## config.mk

```make
export PLATFORM = ihp-sg13g2
export DESIGN_NAME = gdm_arbiter
export DESIGN_NICKNAME = d
export VERILOG_FILES = /design/src/rtl/gdm_arbiter.sv
export SDC_FILE = /design/constraint.sdc
export NUM_CORES = 1
export LEC_CHECK = 0
export BUFFER_PORTS_ARGS = -buffer_cell sg13g2_buf_2
export CELL_PAD_IN_SITES_DETAIL_PLACEMENT = 0
export CELL_PAD_IN_SITES_GLOBAL_PLACEMENT = 1
export CORE_MARGIN = 20
export CORE_UTILIZATION = 45
export CTS_BUF_LIST = sg13g2_buf_16
export DETAILED_ROUTE_END_ITERATION = 8
export PLACE_DENSITY_LB_ADDON = 0.1
export SETUP_SLACK_MARGIN = 0.3
export SYNTH_ARGS = -nofsm -noshare
export SYNTH_HDL_FRONTEND = slang
export SYNTH_SLANG_ARGS = --single-unit
```

## constraint.sdc

```tcl
create_clock -name clock -period 2.3 [get_ports clock]
set_clock_uncertainty 0.1 [all_clocks]
set_input_delay 0.23 -clock clock [delete_from_list [all_inputs] [get_ports clock]]
set_output_delay 0.23 -clock clock [all_outputs]
set_load 0.01 [all_outputs]
```

## src/rtl/gdm_arbiter.sv

```systemverilog
// Single-port GDM arbiter between the Fetch (read-only) and Memory (read/write) stages.
// Each access runs IDLE -> ACCESS (LATENCY cycles) -> RESP (1 cycle) -> IDLE.
module gdm_arbiter #(
  parameter int ADDR_W     = 32,
  parameter int DATA_W     = 32,
  parameter int LATENCY    = 2,
  parameter int STARVE_MAX = 3
) (
  input  logic              clock,
  input  logic              reset,
  input  logic              if_arb_en,
  input  logic [ADDR_W-1:0] if_arb_addr,
  input  logic              if_arb_flush,
  output logic [DATA_W-1:0] arb_if_data,
  output logic              arb_if_ready,
  output logic              arb_if_stall,
  input  logic              mem_arb_en,
  input  logic              mem_arb_we,
  input  logic [ADDR_W-1:0] mem_arb_addr,
  input  logic [DATA_W-1:0] mem_arb_wdata,
  output logic [DATA_W-1:0] arb_mem_data,
  output logic              arb_mem_ready,
  output logic              arb_mem_stall,
  output logic              arb_gdm_en,
  output logic              arb_gdm_we,
  output logic [ADDR_W-1:0] arb_gdm_addr,
  output logic [DATA_W-1:0] arb_gdm_wdata,
  input  logic [DATA_W-1:0] gdm_arb_data
);

  localparam int CNT_W = (LATENCY > 1) ? $clog2(LATENCY) : 1;
  localparam int SW    = $clog2(STARVE_MAX + 1);
  localparam logic [CNT_W-1:0] CNT_INIT   = CNT_W'(LATENCY - 1);
  localparam logic [SW-1:0]    STARVE_LIM = SW'(STARVE_MAX);

  typedef enum logic [1:0] {
    S_IDLE   = 2'd0,
    S_ACCESS = 2'd1,
    S_RESP   = 2'd2
  } state_e;

  state_e            state_q, state_d;
  logic              owner_mem_q, owner_mem_d;
  logic              we_q, we_d;
  logic [ADDR_W-1:0] addr_q, addr_d;
  logic [DATA_W-1:0] wdata_q, wdata_d;
  logic [CNT_W-1:0]  cnt_q, cnt_d;
  logic [SW-1:0]     starve_q, starve_d;
  logic              flush_q, flush_d;
  logic [DATA_W-1:0] rdata_q, rdata_d;
  logic [DATA_W-1:0] if_data_q, if_data_d;
  logic [DATA_W-1:0] mem_data_q, mem_data_d;
  logic              if_ready_s, mem_ready_s, in_access_s;

  // A flush seen in the RESP cycle itself must still suppress the pulse, hence the live term.
  assign in_access_s = (state_q == S_ACCESS);
  assign if_ready_s  = (state_q == S_RESP) & ~owner_mem_q & ~flush_q & ~if_arb_flush;
  assign mem_ready_s = (state_q == S_RESP) & owner_mem_q;

  assign arb_gdm_en    = in_access_s;
  assign arb_gdm_we    = in_access_s & we_q;
  assign arb_gdm_addr  = in_access_s ? addr_q  : {ADDR_W{1'b0}};
  assign arb_gdm_wdata = in_access_s ? wdata_q : {DATA_W{1'b0}};
  assign arb_if_ready  = if_ready_s;
  assign arb_mem_ready = mem_ready_s;
  assign arb_if_data   = if_ready_s ? rdata_q : if_data_q;
  assign arb_mem_data  = (mem_ready_s & ~we_q) ? rdata_q : mem_data_q;
  assign arb_if_stall  = reset & if_arb_en & ~if_ready_s;
  assign arb_mem_stall = reset & mem_arb_en & ~mem_ready_s;

  // Next-state: arbitration in IDLE, latency count in ACCESS, result commit in RESP.
  always_comb begin
    state_d     = state_q;
    owner_mem_d = owner_mem_q;
    we_d        = we_q;
    addr_d      = addr_q;
    wdata_d     = wdata_q;
    cnt_d       = cnt_q;
    starve_d    = starve_q;
    flush_d     = flush_q;
    rdata_d     = rdata_q;
    if_data_d   = if_data_q;
    mem_data_d  = mem_data_q;
    case (state_q)
      S_IDLE: begin
        if (mem_arb_en && (!if_arb_en || (starve_q < STARVE_LIM))) begin
          state_d     = S_ACCESS;
          owner_mem_d = 1'b1;
          we_d        = mem_arb_we;
          addr_d      = mem_arb_addr;
          wdata_d     = mem_arb_wdata;
          cnt_d       = CNT_INIT;
          flush_d     = 1'b0;
          if (if_arb_en && (starve_q != STARVE_LIM)) begin
            starve_d = starve_q + {{(SW-1){1'b0}}, 1'b1};
          end else begin
            starve_d = starve_q;
          end
        end else if (if_arb_en) begin
          state_d     = S_ACCESS;
          owner_mem_d = 1'b0;
          we_d        = 1'b0;
          addr_d      = if_arb_addr;
          wdata_d     = {DATA_W{1'b0}};
          cnt_d       = CNT_INIT;
          flush_d     = 1'b0;
          starve_d    = {SW{1'b0}};
        end else begin
          state_d = S_IDLE;
        end
      end
      S_ACCESS: begin
        flush_d = flush_q | (~owner_mem_q & if_arb_flush);
        if (cnt_q == {CNT_W{1'b0}}) begin
          state_d = S_RESP;
          rdata_d = gdm_arb_data;
        end else begin
          cnt_d = cnt_q - {{(CNT_W-1){1'b0}}, 1'b1};
        end
      end
      S_RESP: begin
        state_d = S_IDLE;
        if (if_ready_s) begin
          if_data_d = rdata_q;
        end else begin
          if_data_d = if_data_q;
        end
        if (mem_ready_s && !we_q) begin
          mem_data_d = rdata_q;
        end else begin
          mem_data_d = mem_data_q;
        end
      end
      default: state_d = S_IDLE;
    endcase
  end

  // State and datapath registers; reset abandons any in-flight access.
  always_ff @(posedge clock or negedge reset) begin
    if (!reset) begin
      state_q     <= S_IDLE;
      owner_mem_q <= 1'b0;
      we_q        <= 1'b0;
      addr_q      <= {ADDR_W{1'b0}};
      wdata_q     <= {DATA_W{1'b0}};
      cnt_q       <= {CNT_W{1'b0}};
      starve_q    <= {SW{1'b0}};
      flush_q     <= 1'b0;
      rdata_q     <= {DATA_W{1'b0}};
      if_data_q   <= {DATA_W{1'b0}};
      mem_data_q  <= {DATA_W{1'b0}};
    end else begin
      state_q     <= state_d;
      owner_mem_q <= owner_mem_d;
      we_q        <= we_d;
      addr_q      <= addr_d;
      wdata_q     <= wdata_d;
      cnt_q       <= cnt_d;
      starve_q    <= starve_d;
      flush_q     <= flush_d;
      rdata_q     <= rdata_d;
      if_data_q   <= if_data_d;
      mem_data_q  <= mem_data_d;
    end
  end

endmodule

```

== Word-level counts from Yosys, hierarchy flattened ==
Cells that the tools add are included.

* Memories: 0
* Bits in writable memories: 0
* Output and inout bits: 134
* ROM bits: 0
* Logic and storage cells: 77
* Input port bits: 134
* Flip-flop bits (word level): 168
* Latch bits: 0

* Mux-type cells: 24
* $lt $le $gt $ge: 1
* Reduce and logical (&&, ||, !) cells: 14
* Multiply operators: 0
* Div/mod/pow operators: 0
* Equal/unequal tests: 6
* Shift-type cells: 0
* $add $sub $neg: 2
* Bitwise gates (word level): 19

{| class="wikitable"
|+ Operators with widths
! operator !! count
|-
| 2-to-1 mux 32 bit || 8
|-
| AND 1 bit || 11
|-
| 2-to-1 mux 1 bit || 9
|-
| 2-to-1 mux 2 bit || 4
|-
| AND reduction 2 bit || 4
|-
| inverter 1 bit || 7
|-
| != test 2 bit, second input constant || 2
|-
| case mux 1 bit (2 select lines) || 2
|-
| case mux 2 bit (2 select lines) || 1
|-
| nonzero test 2 bit || 2
|-
| logical AND 1 bit || 3
|-
| != test 3 bit, second input constant || 1
|-
| AND reduction 3 bit || 1
|-
| adder 2 x 1 -> 2 bit, second input constant || 1
|-
| equality test 2 x 1 -> 1 bit, second input constant || 1
|-
| equality test 2 bit, second input constant || 1
|-
| logical NOT 1 bit || 2
|-
| logical NOT 2 bit || 1
|-
| < comparator 2 bit, second input constant || 1
|-
| != test 2 x 1 -> 1 bit, second input constant || 1
|-
| logical OR 1 bit || 1
|-
| bitwise OR 1 bit || 1
|-
| subtractor 1 bit, second input constant || 1
|}

== Logic depth before layout (Yosys ltp) ==
Gate-level depths: netlist of the first run.

* Word-level depth: 6
* Gate-level depth with buffers: 7
* Mapped depth without buffers: 4

== Worst setup path before layout of the first run ==
Ideal clock, no wire load.

* Path type: reg2out
* From: register owner_mem_q
* To: output port arb_mem_data[10]
* Arrival: 824 ps
* Required time: 1,970 ps
* Stages on the path, launching flop included: 5
* Setup slack: 1,146 ps
* Path through: dfrbpq_1 nand3b_1 nor2_2 buf_8 mux2_1

* Cells in the longest elaborated chain, start to end: 3

{| class="wikitable"
|+ Ends and longest elaborated chain
! what !! RTL line !! RTL
|-
| start: declaration || 43 || <nowiki>logic owner_mem_q, owner_mem_d;</nowiki>
|-
| start signal: assignment || 154 || <nowiki>owner_mem_q <= owner_mem_d;</nowiki>
|-
| AND 1 bit || 58 || <nowiki>assign mem_ready_s = (state_q == S_RESP) & owner_mem_q;</nowiki>
|-
| AND 1 bit || 67 || <nowiki>assign arb_mem_data = (mem_ready_s & ~we_q) ? rdata_q : mem_data_q;</nowiki>
|-
| 2-to-1 mux 32 bit || 67 ||
|-
| end: declaration || 21 || <nowiki>output logic [DATA_W-1:0] arb_mem_data,</nowiki>
|}

No other way between the ends.

== Worst setup path after layout of the first run ==
* From: register owner_mem_q
* To: output port arb_mem_data[23]

Same word-level chain as after synthesis.

==> run metrics, run 1 <==
clock buffer depth=3; fraction of power consumed by sequential logic=45.0%; top achievable clock speed=529.0 MHz; switching portion of total power=24.01%; highest-count cells in the layout ignoring fill and taps=buf_2, dfrbpq_1, mux2_1; slew of the pin with the lowest slew margin=0.2734 ns; Post-Place Cell Area=16440 um^2; max-fanout violation count=1; final setup TNS=0 ns; sequential cell area=8230 um^2; main area contributors after synthesis=dfrbpq_1, mux2_1, nand2_1, and2_1, a22oi_1; share of final-layout standard cells stronger than drive strength 1=29.41%; hold wc startpoint=if_arb_addr[13]; fraction of post-synthesis cell area in the top cell type by area=58.98%; violations in the final reports=fanout limit; share of the clock period used by the worst path after layout=82.19%; number of iterations in the first detailed-routing pass=4; Nets=1233; FF-to-FF setup slack=0.80 ns; clock insertion delay at the later pin of the skew report=0.29 ns; H-tree level count=5; Min Hold Slack=0.02241 ns; effective utilization at floorplan=46.70%; final-report setup violation count=0; core area=29880 um^2; Die Area=46700 um^2; Horiz. Die Dim=216.1 um; design internal power=10.81 mW; power density over the cells=723.3 nW/um^2; HPWL after detailed placement=26.48 mm; floorplan row count=45; antenna diode count=0; height of the die=216.1 um; Final ANT Viol Nets=0; post-layout total power=14.23 mW; clock buffers created by TritonCTS=49; mean instance size in the synthesized netlist=20.77 um^2; detailed-route vias per instance=5.653; pin count of the biggest net entering global routing=17; area of all placed cells without fillers=19670 um^2; Hold Crit Endpoint=addr_q[13]$_DFFE_PN0P_; CTS tree=done; Clk pwr share=29.6%; highest net fanout along the worst path=8; arrival time of data at the critical path endpoint=1.56 ns; root buffer selected by CTS=buf_16; library cell with the largest summed area after synthesis=dfrbpq_1; register area share after synthesis=58.98%; unrepaired setup endpoints after global routing=false; average wire per cell in the routed design=30.46 um; inserted tap cell count=0; number of synthesized register bits=168; Clk pin slew, worst setup/hold paths=0.02 ns; routed vias=6247; total clock sinks=168; grt ovf=0; Unique masters post-synth=23; critical path data required time=1.97 ns; number of instances in the synthesized netlist=672; wire length of the first global-routing pass=49.33 mm; Setup crit end kind=output port; run status=complete, but fails checks; Reg2Reg Depth=7; global placement routability congestion=0.6096; count of yosys warnings during synthesis=1; post-synthesis net count=806; I/O Pins=268; vias in the first global route=6746; worst hold path stage count=3; remaining max-slew budget at the tightest pin=89.10%; combined area of the multi-input logic cells=4857 um^2; total wire length after detailed routing=33.66 mm; number of pins exceeding their max-slew limit in the final report=0; number of antenna violations at the first check in global routing=0; switching power=3.417 mW; synthesis-to-layout area growth=40.96%; type of the most critical hold path=input pin to flop; fill cell instance count of the final layout=1431; most common cell after layout, fill and taps aside=buf_2; total of max-cap violations=0; Peak VDD IR=9.470 mV; number of buffer cells added on primary ports=267; endpoints failing hold=0; CP Class=flop to output port; reg-to-reg critical path endpoint=addr_q[8]$_DFFE_PN0P_; DRC errors left=0; shortest clock period the worst path allows after layout=1.890 ns; Critical Path Source Type=flop; share of total power in combinational logic=25.4%; combined area of all synthesized cells=13950 um^2; drt initial violations=261; global-route usage over all layers=9.236%; Reg2Reg Launch Point=state_q[1]$_DFFE_PN0P_; Leakage=817.0 nW
power by group through the flow:
stage / logic [mW] / registers (mW) / clock network [mW]
floorplan: 2.31 / 6.22 / 0
global placement: 3.48 / 6.39 / 0
detailed placement: 3.56 / 6.42 / 0
CTS: 3.59 / 6.41 / 4.24
global route: 3.96 / 6.51 / 4.38
finish: 3.61 / 6.41 / 4.21
per-stage QoR:
step	util, %	cells	setup slack, ns
floorplan	-	672	1.146
global placement	55.01	989	0.7135
detailed placement	55.01	989	0.6524
CTS	63.14	1056	0.3426
global route	65.82	1105	0.3146
finish	65.82	1105	0.4095
area by class of cell:
class                           instances  share of cell area (%)
Clock buffer                           49                   11.30
Clock inverter                          8                  0.2214
Inverter                               37                   1.024
Multi-Input combinational cell        418                   24.69
Sequential cell                       168                   41.84
Timing Repair Buffer                  425                   20.92
cells in the mapped netlist:
library cell  number
nand2_1          103
buf_1              6
mux2_1           129
nor3_2             1
dfrbpq_1         168
a21o_1             1
buf_4             16
and3_1             2
a22oi_1           33
a21oi_1           33
o21ai_1           34
buf_2             17
nand3b_1           2
nand4_1            1
nor2b_1            2
nand3_1            1
and2_1            66
buf_8             10
inv_1             37
nor2_2             1
nor2b_2            1
nand2b_1           2
nor2_1             6
flip-flops by register name, indices dropped and copies added (netlist names), 2 cells and up:
signal / count
mem_data_q: 32
addr_q: 32
starve_q: 2
rdata_q: 32
if_data_q: 32
state_q: 2
wdata_q: 32
what timing repair did:
action                                  in CTS  in global routing
endpoints found under the setup margin       0                  6
setup buffers                                0                  0
hold endpoints to repair                    10                 49
gates resized for setup                      0                  1
hold buffers                                10                 49
metal layers:
metal,track usage [%],wire [um],share of wire [%],vias up
Metal2,22.26,17650,52,2925
Metal1,-,-,-,3258
Metal5,0,0,0,-
Metal3,15.41,15590,46,64
Metal4,0,423,1.3,0
worst max-delay path, stage by stage (launching register included):
cell,delay (ns)
dfrbpq_1,0.22
nand3b_1,0.18
nor2_2,0.24
buf_1,0.30
mux2_1,0.24
buf_2,0.10
worst max-delay path by stage:
stage | start | endpoint | depth (start not counted)
floorplan | owner_mem_q$_DFFE_PN0P_ | arb_mem_data[10] | 4
global placement | state_q[1]$_DFFE_PN0P_ | arb_mem_data[17] | 5
detailed placement | owner_mem_q$_DFFE_PN0P_ | arb_mem_data[17] | 5
CTS | owner_mem_q$_DFFE_PN0P_ | arb_mem_data[17] | 5
global route | state_q[0]$_DFFE_PN0P_ | arb_gdm_addr[10] | 7
finish | owner_mem_q$_DFFE_PN0P_ | arb_mem_data[23] | 5
kinds of logic (layout without fill, tap and decap cells):
logic type             Yosys count  in the layout  share of synthesized area [%]
AOI/OAI and AO/OA              101            101                          7.013
buffers and inverters           86            519                          6.216
DFF                            168            168                          58.98
muxes                          129            129                          16.77
and+or+nand+nor                188            188                          11.01
Power figures use the tool's default switching activity.
==> run 2, diff against run 1 <==
--- a/config.mk
+++ b/config.mk
@@ -9,7 +9,7 @@
 export CELL_PAD_IN_SITES_DETAIL_PLACEMENT = 0
 export CELL_PAD_IN_SITES_GLOBAL_PLACEMENT = 1
 export CORE_MARGIN = 20
-export CORE_UTILIZATION = 45
+export CORE_UTILIZATION = 38
 export CTS_BUF_LIST = sg13g2_buf_16
 export DETAILED_ROUTE_END_ITERATION = 8
 export PLACE_DENSITY_LB_ADDON = 0.1
==> constraint.sdc (replaced) <==
create_clock -name clock -period 1.54 [get_ports clock]
set_clock_uncertainty 0.1 [all_clocks]
set_input_delay 0.154 -clock clock [delete_from_list [all_inputs] [get_ports clock]]
set_output_delay 0.154 -clock clock [all_outputs]
set_load 0.01 [all_outputs]
==> run metrics, run 2 (same netlist as run 1, synthesis figures left out) <==
type of the most critical hold path=input pin to flop; Critical Path Source Type=flop; Die Area=53650 um^2 (+15%); vias in the first global route=7459 (+11%); Post-Place Cell Area=16660 um^2 (+1.4%); global placement routability congestion=0.6058 (-0.62%); power density over the cells=1011 nW/um^2 (+40%); drt initial violations=265 (+1.5%); global-route usage over all layers=8.701% (-0.53 points); share of total power in combinational logic=32.3% (+6.9 points); amount of wire on Metal3 after detailed routing=16.58 mm (+6.3%); core area=35380 um^2 (+18%); final setup TNS=0 ns (unchanged); highest-count cells in the layout ignoring fill and taps=buf_2, dfrbpq_1, mux2_1, dlygate4sd3_1, buf_1; reg-to-reg critical path endpoint=mem_data_q[10]$_DFFE_PN0P_; synthesis-to-layout area growth=66.09%; Clk pwr share=27.0% (-2.6 points); I/O Pins=268 (unchanged); number of pins exceeding their max-slew limit in the final report=0 (unchanged); Largest delay share family, worst path=buffers and inverters; remaining max-slew budget at the tightest pin=89.39% (+0.30 points); shortest clock period the worst path allows after layout=1.492 ns; Clk pin slew, worst setup/hold paths=0.02 ns (about the same); area of all placed cells without fillers=23180 um^2 (+18%); pin count of the biggest net entering global routing=17 (unchanged); share of the core filled with cells=65.50% (-0.32 points); number of iterations in the first detailed-routing pass=4 (unchanged); Horiz. Die Dim=231.6 um (+7.2%); effective utilization at floorplan=39.44% (-7.3 points); height of the die=231.6 um (+7.2%); DRC errors left=0 (unchanged); Setup Slack @ Placement=0.1387 ns (-0.5137 ns); total clock sinks=168 (unchanged); number of buffer cells added on primary ports=267 (unchanged); clock buffer depth=3 (unchanged); root buffer selected by CTS=buf_16; total of max-cap violations=0 (unchanged); switching power=5.500 mW (+61%); Reg2Reg Depth=12 (+5); sequential cell area=8237 um^2 (about the same); critical path data required time=1.62 ns (-0.35 ns); CP endpoint=mem_data_q[10]$_DFFE_PN0P_; antenna diode count=0 (unchanged); largest incremental delay on the critical path=0.20 ns (-0.10 ns); CP Class=flop to flop; endpoints failing hold=0 (unchanged); number of standard cells in the layout, taps in and fillers out=1255 (+14%); H-tree level count=5 (unchanged); grt ovf=0 (unchanged); routed vias=6835 (+9.4%); final-report setup violation count=0 (unchanged); WP depth=12 (+7); Peak VDD IR=20.02 mV (+110%); clock buffers created by TritonCTS=49 (unchanged); inserted tap cell count=0 (unchanged); top achievable clock speed=670.2 MHz; total wire length after detailed routing=36.64 mm (+8.9%); switching portion of total power=23.47% (-0.54 points); average wire per cell in the routed design=29.20 um (-4.1%); post-layout total power=23.44 mW (+65%); Detail Route Metal4 WL=563 um (+33%); most common cell after layout, fill and taps aside=buf_2; detailed-route vias per instance=5.446 (-3.7%); top layer used by detailed routing=Metal4; CTS tree=done; run status=complete, but fails checks; fill cell instance count of the final layout=1617 (+13%); Leakage=1033 nW (+26%); fraction of power consumed by sequential logic=40.8% (-4.2 points); highest net fanout along the worst path=8 (unchanged); violations in the final reports=fanout limit; cell breakdown of the critical path=nand3b_1, nor2_2, buf_8, buf_16, mux2_1, buf_1, buf_1, buf_1, buf_1, buf_1, buf_1, buf_1; worst setup slack after layout=0.04793 ns (-0.3616 ns); Min Hold Slack=0.04934 ns (+0.02692 ns); slew of the pin with the lowest slew margin=0.2659 ns (-0.007460 ns); share of final-layout standard cells stronger than drive strength 1=31.71% (+2.3 points); max-fanout violation count=1 (unchanged); placed insts=1003 (+1.4%); combined area of the multi-input logic cells=4863 um^2 (+0.11%); routed length on Metal2=19.50 mm (+11%); design internal power=17.94 mW (+66%); Nets=1383 (+12%); Final ANT Viol Nets=0 (unchanged); Slowest cell on crit path=dfrbpq_2; HPWL after detailed placement=26.74 mm (+0.98%); cell repeated most along the worst path=buf_1; timing startpoint of the critical path=state_q[1]$_DFFE_PN0P_; floorplan row count=49 (+8.9%); clock insertion delay at the later pin of the skew report=0.29 ns (about the same); Reg2Reg Launch Point=state_q[1]$_DFFE_PN0P_; Setup crit end kind=flop; Critical path buffers and inverters=9 (+7); number of antenna violations at the first check in global routing=0 (unchanged); share of the clock period used by the worst path after layout=96.89%; wire length of the first global-routing pass=53.66 mm (+8.8%); arrival time of data at the critical path endpoint=1.57 ns (about the same); unrepaired setup endpoints after global routing=true; FF-to-FF setup slack=0.05 ns (-0.75 ns)
==> run 2: changes by cell type in the layout (fill, tap and decap cells not counted), moves of 4 or more <==
cell / delta
dlygate4sd3_1: +70
buf_16: +37
buf_8: +20
buf_1: +14
buf_2: +8
dfrbpq_1: -4
dfrbpq_2: +4
==> run 2: layout make-up <==
cell class	instances	area share, %
Inverter	37	0.9238
Clock buffer	49	9.590
Multi-Input combinational cell	418	20.98
Sequential cell	168	35.54
Timing Repair Buffer	575	32.78
Clock inverter	8	0.1879
==> run 2: how the worst min path moves through the flow <==
stage	cells past startpoint	startpoint	end
4_1_cts	4	if_arb_flush	flush_q$_DFFE_PN0P_
3_5_place_dp	1	cnt_q$_DFFE_PN0P_	state_q[1]$_DFFE_PN0P_
5_1_grt	4	if_arb_flush	flush_q$_DFFE_PN0P_
6_report	4	mem_arb_en	starve_q[1]$_DFFE_PN0P_
2_1_floorplan	0	reset	addr_q[0]$_DFFE_PN0P_
3_3_place_gp	2	wdata_q[5]$_DFFE_PN0P_	wdata_q[5]$_DFFE_PN0P_
==> run 2: power groups by stage <==
stage,registers [mW],clock network (mW),logic (mW)
3_3_place_gp,9.51,0,5.40
3_5_place_dp,9.56,0,5.45
6_report,9.55,6.32,7.57
5_1_grt,9.73,6.57,8.19
4_1_cts,9.55,6.36,6.63
2_1_floorplan,9.28,0,3.45
==> run 2: routing by layer <==
layer,track usage [%],vias to the layer above
Metal5,0,-
Metal4,0.03239,0
Metal3,14.17,98
Metal2,21.34,3170
Metal1,-,3567
==> run 2: repair_timing <==
| item | in CTS | in global routing |
|---|---|---|
| setup endpoints to repair | 198 | 224 |
| resized for setup | 92 | 61 |
| hold buffers | 129 | 0 |
| setup buffers | 26 | 40 |
| pin swaps | 4 | 1 |
| endpoints found under the hold margin | 97 | 0 |
==> run 2: worst reg2reg max path: cells and delay by family (launching register included) <==
kind                   cells  stage delay [ns]
buffers and inverters      9             0.65
muxes                      1             0.17
DFF                        1             0.20
and+or+nand+nor            2             0.26
==> run 3, diff against run 2 <==
--- a/config.mk
+++ b/config.mk
@@ -5,12 +5,12 @@
 export SDC_FILE = /design/constraint.sdc
 export NUM_CORES = 1
 export LEC_CHECK = 0
+export ABC_AREA = 0
 export BUFFER_PORTS_ARGS = -buffer_cell sg13g2_buf_2
 export CELL_PAD_IN_SITES_DETAIL_PLACEMENT = 0
 export CELL_PAD_IN_SITES_GLOBAL_PLACEMENT = 1
 export CORE_MARGIN = 20
 export CORE_UTILIZATION = 38
-export CTS_BUF_LIST = sg13g2_buf_16
 export DETAILED_ROUTE_END_ITERATION = 8
 export PLACE_DENSITY_LB_ADDON = 0.1
 export SETUP_SLACK_MARGIN = 0.3
==> run metrics, run 3 (same netlist as run 1, synthesis figures left out) <==
run status=complete, but fails checks; violations in the final reports=fanout limit, setup timing; drt initial violations=278 (+4.9%); CTS tree=done; global placement routability congestion=0.6058 (unchanged); final setup TNS=-0.1504 ns (-0.1504 ns); top achievable clock speed=636.3 MHz (-5.1%); Leakage=1067 nW (+3.3%); detailed-route vias per instance=5.471 (+0.46%); Min Hold Slack=0.03823 ns (-0.01110 ns); total clock sinks=168 (unchanged); H-tree level count=5 (unchanged); highest net fanout along the worst path=8 (unchanged); global-route usage over all layers=8.640% (-0.061 points); amount of wire on Metal3 after detailed routing=16.41 mm (-1.0%); worst setup slack after layout=-0.03149 ns (-0.07942 ns); Slowest cell on crit path=dfrbpq_2; Largest delay share family, worst path=buffers and inverters; share of final-layout standard cells stronger than drive strength 1=31.27% (-0.45 points); pin count of the biggest net entering global routing=17 (unchanged); core area=35380 um^2 (unchanged); average wire per cell in the routed design=29.05 um (-0.50%); routed vias=6790 (-0.66%); number of standard cells in the layout, taps in and fillers out=1241 (-1.1%); max-fanout violation count=1 (unchanged); design internal power=15.91 mW (-11%); HPWL after detailed placement=26.74 mm (unchanged); wire length of the first global-routing pass=53.32 mm (-0.63%); shortest clock period the worst path allows after layout=1.571 ns (+0.07942 ns); slew of the pin with the lowest slew margin=0.2521 ns (-0.01387 ns); antenna diode count=0 (unchanged); grt ovf=0 (unchanged); Reg2Reg Launch Point=state_q[1]$_DFFE_PN0P_; share of total power in combinational logic=33.1% (+0.8 points); number of antenna violations at the first check in global routing=0 (unchanged); critical path data required time=1.29 ns (-0.33 ns); Die Area=53650 um^2 (unchanged); clock buffer depth=3 (unchanged); switching power=5.090 mW (-7.5%); placed insts=1003 (unchanged); clock buffers created by TritonCTS=49 (unchanged); Detail Route Metal4 WL=593 um (+5.3%); cell breakdown of the critical path=nand3b_1, nor2_2, buf_8, buf_8, mux2_1, buf_2; effective utilization at floorplan=39.44% (unchanged); CP Class=flop to output port; Nets=1369 (-1.0%); total of max-cap violations=0 (unchanged); highest-count cells in the layout ignoring fill and taps=buf_2, dfrbpq_1, dlygate4sd3_1; inserted tap cell count=0 (unchanged); number of buffer cells added on primary ports=267 (unchanged); synthesis-to-layout area growth=57.09%; switching portion of total power=24.24% (+0.77 points); hold wc startpoint=mem_arb_en; root buffer selected by CTS=buf_8; clock insertion delay at the later pin of the skew report=0.37 ns (+0.08 ns); fraction of power consumed by sequential logic=45.4% (+4.6 points); DRC errors left=0 (unchanged); Critical path buffers and inverters=3 (-6); final-report setup violation count=16 (+16); largest incremental delay on the critical path=0.20 ns (about the same); I/O Pins=268 (unchanged); total wire length after detailed routing=36.05 mm (-1.6%); most common cell after layout, fill and taps aside=buf_2; Peak VDD IR=19.05 mV (-4.9%); share of the clock period used by the worst path after layout=102.0% (+5.2 points); endpoints failing hold=0 (unchanged); type of the most critical hold path=input pin to flop; cell repeated most along the worst path=buf_8; floorplan row count=49 (unchanged); Horiz. Die Dim=231.6 um (unchanged); remaining max-slew budget at the tightest pin=89.95% (+0.55 points); Critical Path Source Type=flop; Clk pwr share=21.5% (-5.5 points); share of the core filled with cells=61.95% (-3.5 points); height of the die=231.6 um (unchanged); power density over the cells=957.9 nW/um^2 (-5.3%); vias in the first global route=7402 (-0.76%); routed length on Metal2=19.05 mm (-2.3%); post-layout total power=21.00 mW (-10%); Final ANT Viol Nets=0 (unchanged); Setup crit end kind=output port; number of iterations in the first detailed-routing pass=4 (unchanged); Clk pin slew, worst setup/hold paths=0.03 ns (about the same); timing startpoint of the critical path=state_q[1]$_DFFE_PN0P_; number of pins exceeding their max-slew limit in the final report=0 (unchanged); arrival time of data at the critical path endpoint=1.32 ns (-0.25 ns); unrepaired setup endpoints after global routing=true
## run 3: changes by cell type in the layout (fill, tap and decap cells not counted)
cell           delta
buf_1             -8
buf_16           -46
buf_2             +1
buf_8            +35
dlygate4sd3_1     +4
inv_2             +1
inv_8             -1
## run 3: final timing paths
check / to / slack, ns / cells after the start
max: arb_mem_data[6] / -0.03 / 6
min: wdata_q[0]$_DFFE_PN0P_ / 0.04 / 4
max reg2reg: addr_q[18]$_DFFE_PN0P_ / 0.20 / 8
min reg2reg: wdata_q[0]$_DFFE_PN0P_ / 0.18 / 2
max in group asynchronous: mem_data_q[5]$_DFFE_PN0P_ / 0.77 / 3
min in group asynchronous: addr_q[1]$_DFFE_PN0P_ / 0.07 / 2
## run 3: worst min-delay path: stages
cell     delay, ns
buf_2         0.07
and2_2        0.13
nand2_1       0.06
o21ai_1       0.05
## run 3: through the flow
step           setup WS, ns  instance area [um^2]
6_report           -0.03149                 21920
5_1_grt             -0.1371                 21920
4_1_cts            -0.02145                 20910
3_5_place_dp         0.1387                 16660
3_3_place_gp         0.1700                 16660
2_1_floorplan        0.4616                 13950
## run 3: power groups by stage
stage | sequential, mW | combinational, mW | clock (mW)
final | 9.53 | 6.95 | 4.52
after floorplan | 9.28 | 3.45 | 0
after detailed placement | 9.56 | 5.45 | 0
after global routing | 9.71 | 7.55 | 4.78
after CTS | 9.54 | 6.04 | 4.57
after global placement | 9.51 | 5.40 | 0
## run 3: area by class of cell
class / instances / area, um^2
fill: 1741 / 13460
clock buffer: 49 / 1504
timing repair buffer: 561 / 7071
clock inverter: 8 / 43.55
sequential: 168 / 8237
inverter: 37 / 203.2
multi-input combinational: 418 / 4863
## run 3: per-layer routing
layer   global-route usage, %  part of all wire [%]
Metal5                      0                     0
Metal4                0.03239                   1.6
Metal3                  14.02                    46
Metal2                  21.26                    53
## run 3: timing repair
item,4_1_cts,5_1_grt
endpoints found under the setup margin,204,218
hold buffers,133,0
resized for setup,63,60
endpoints found under the hold margin,101,0
setup buffers,16,32
pin swaps,3,7
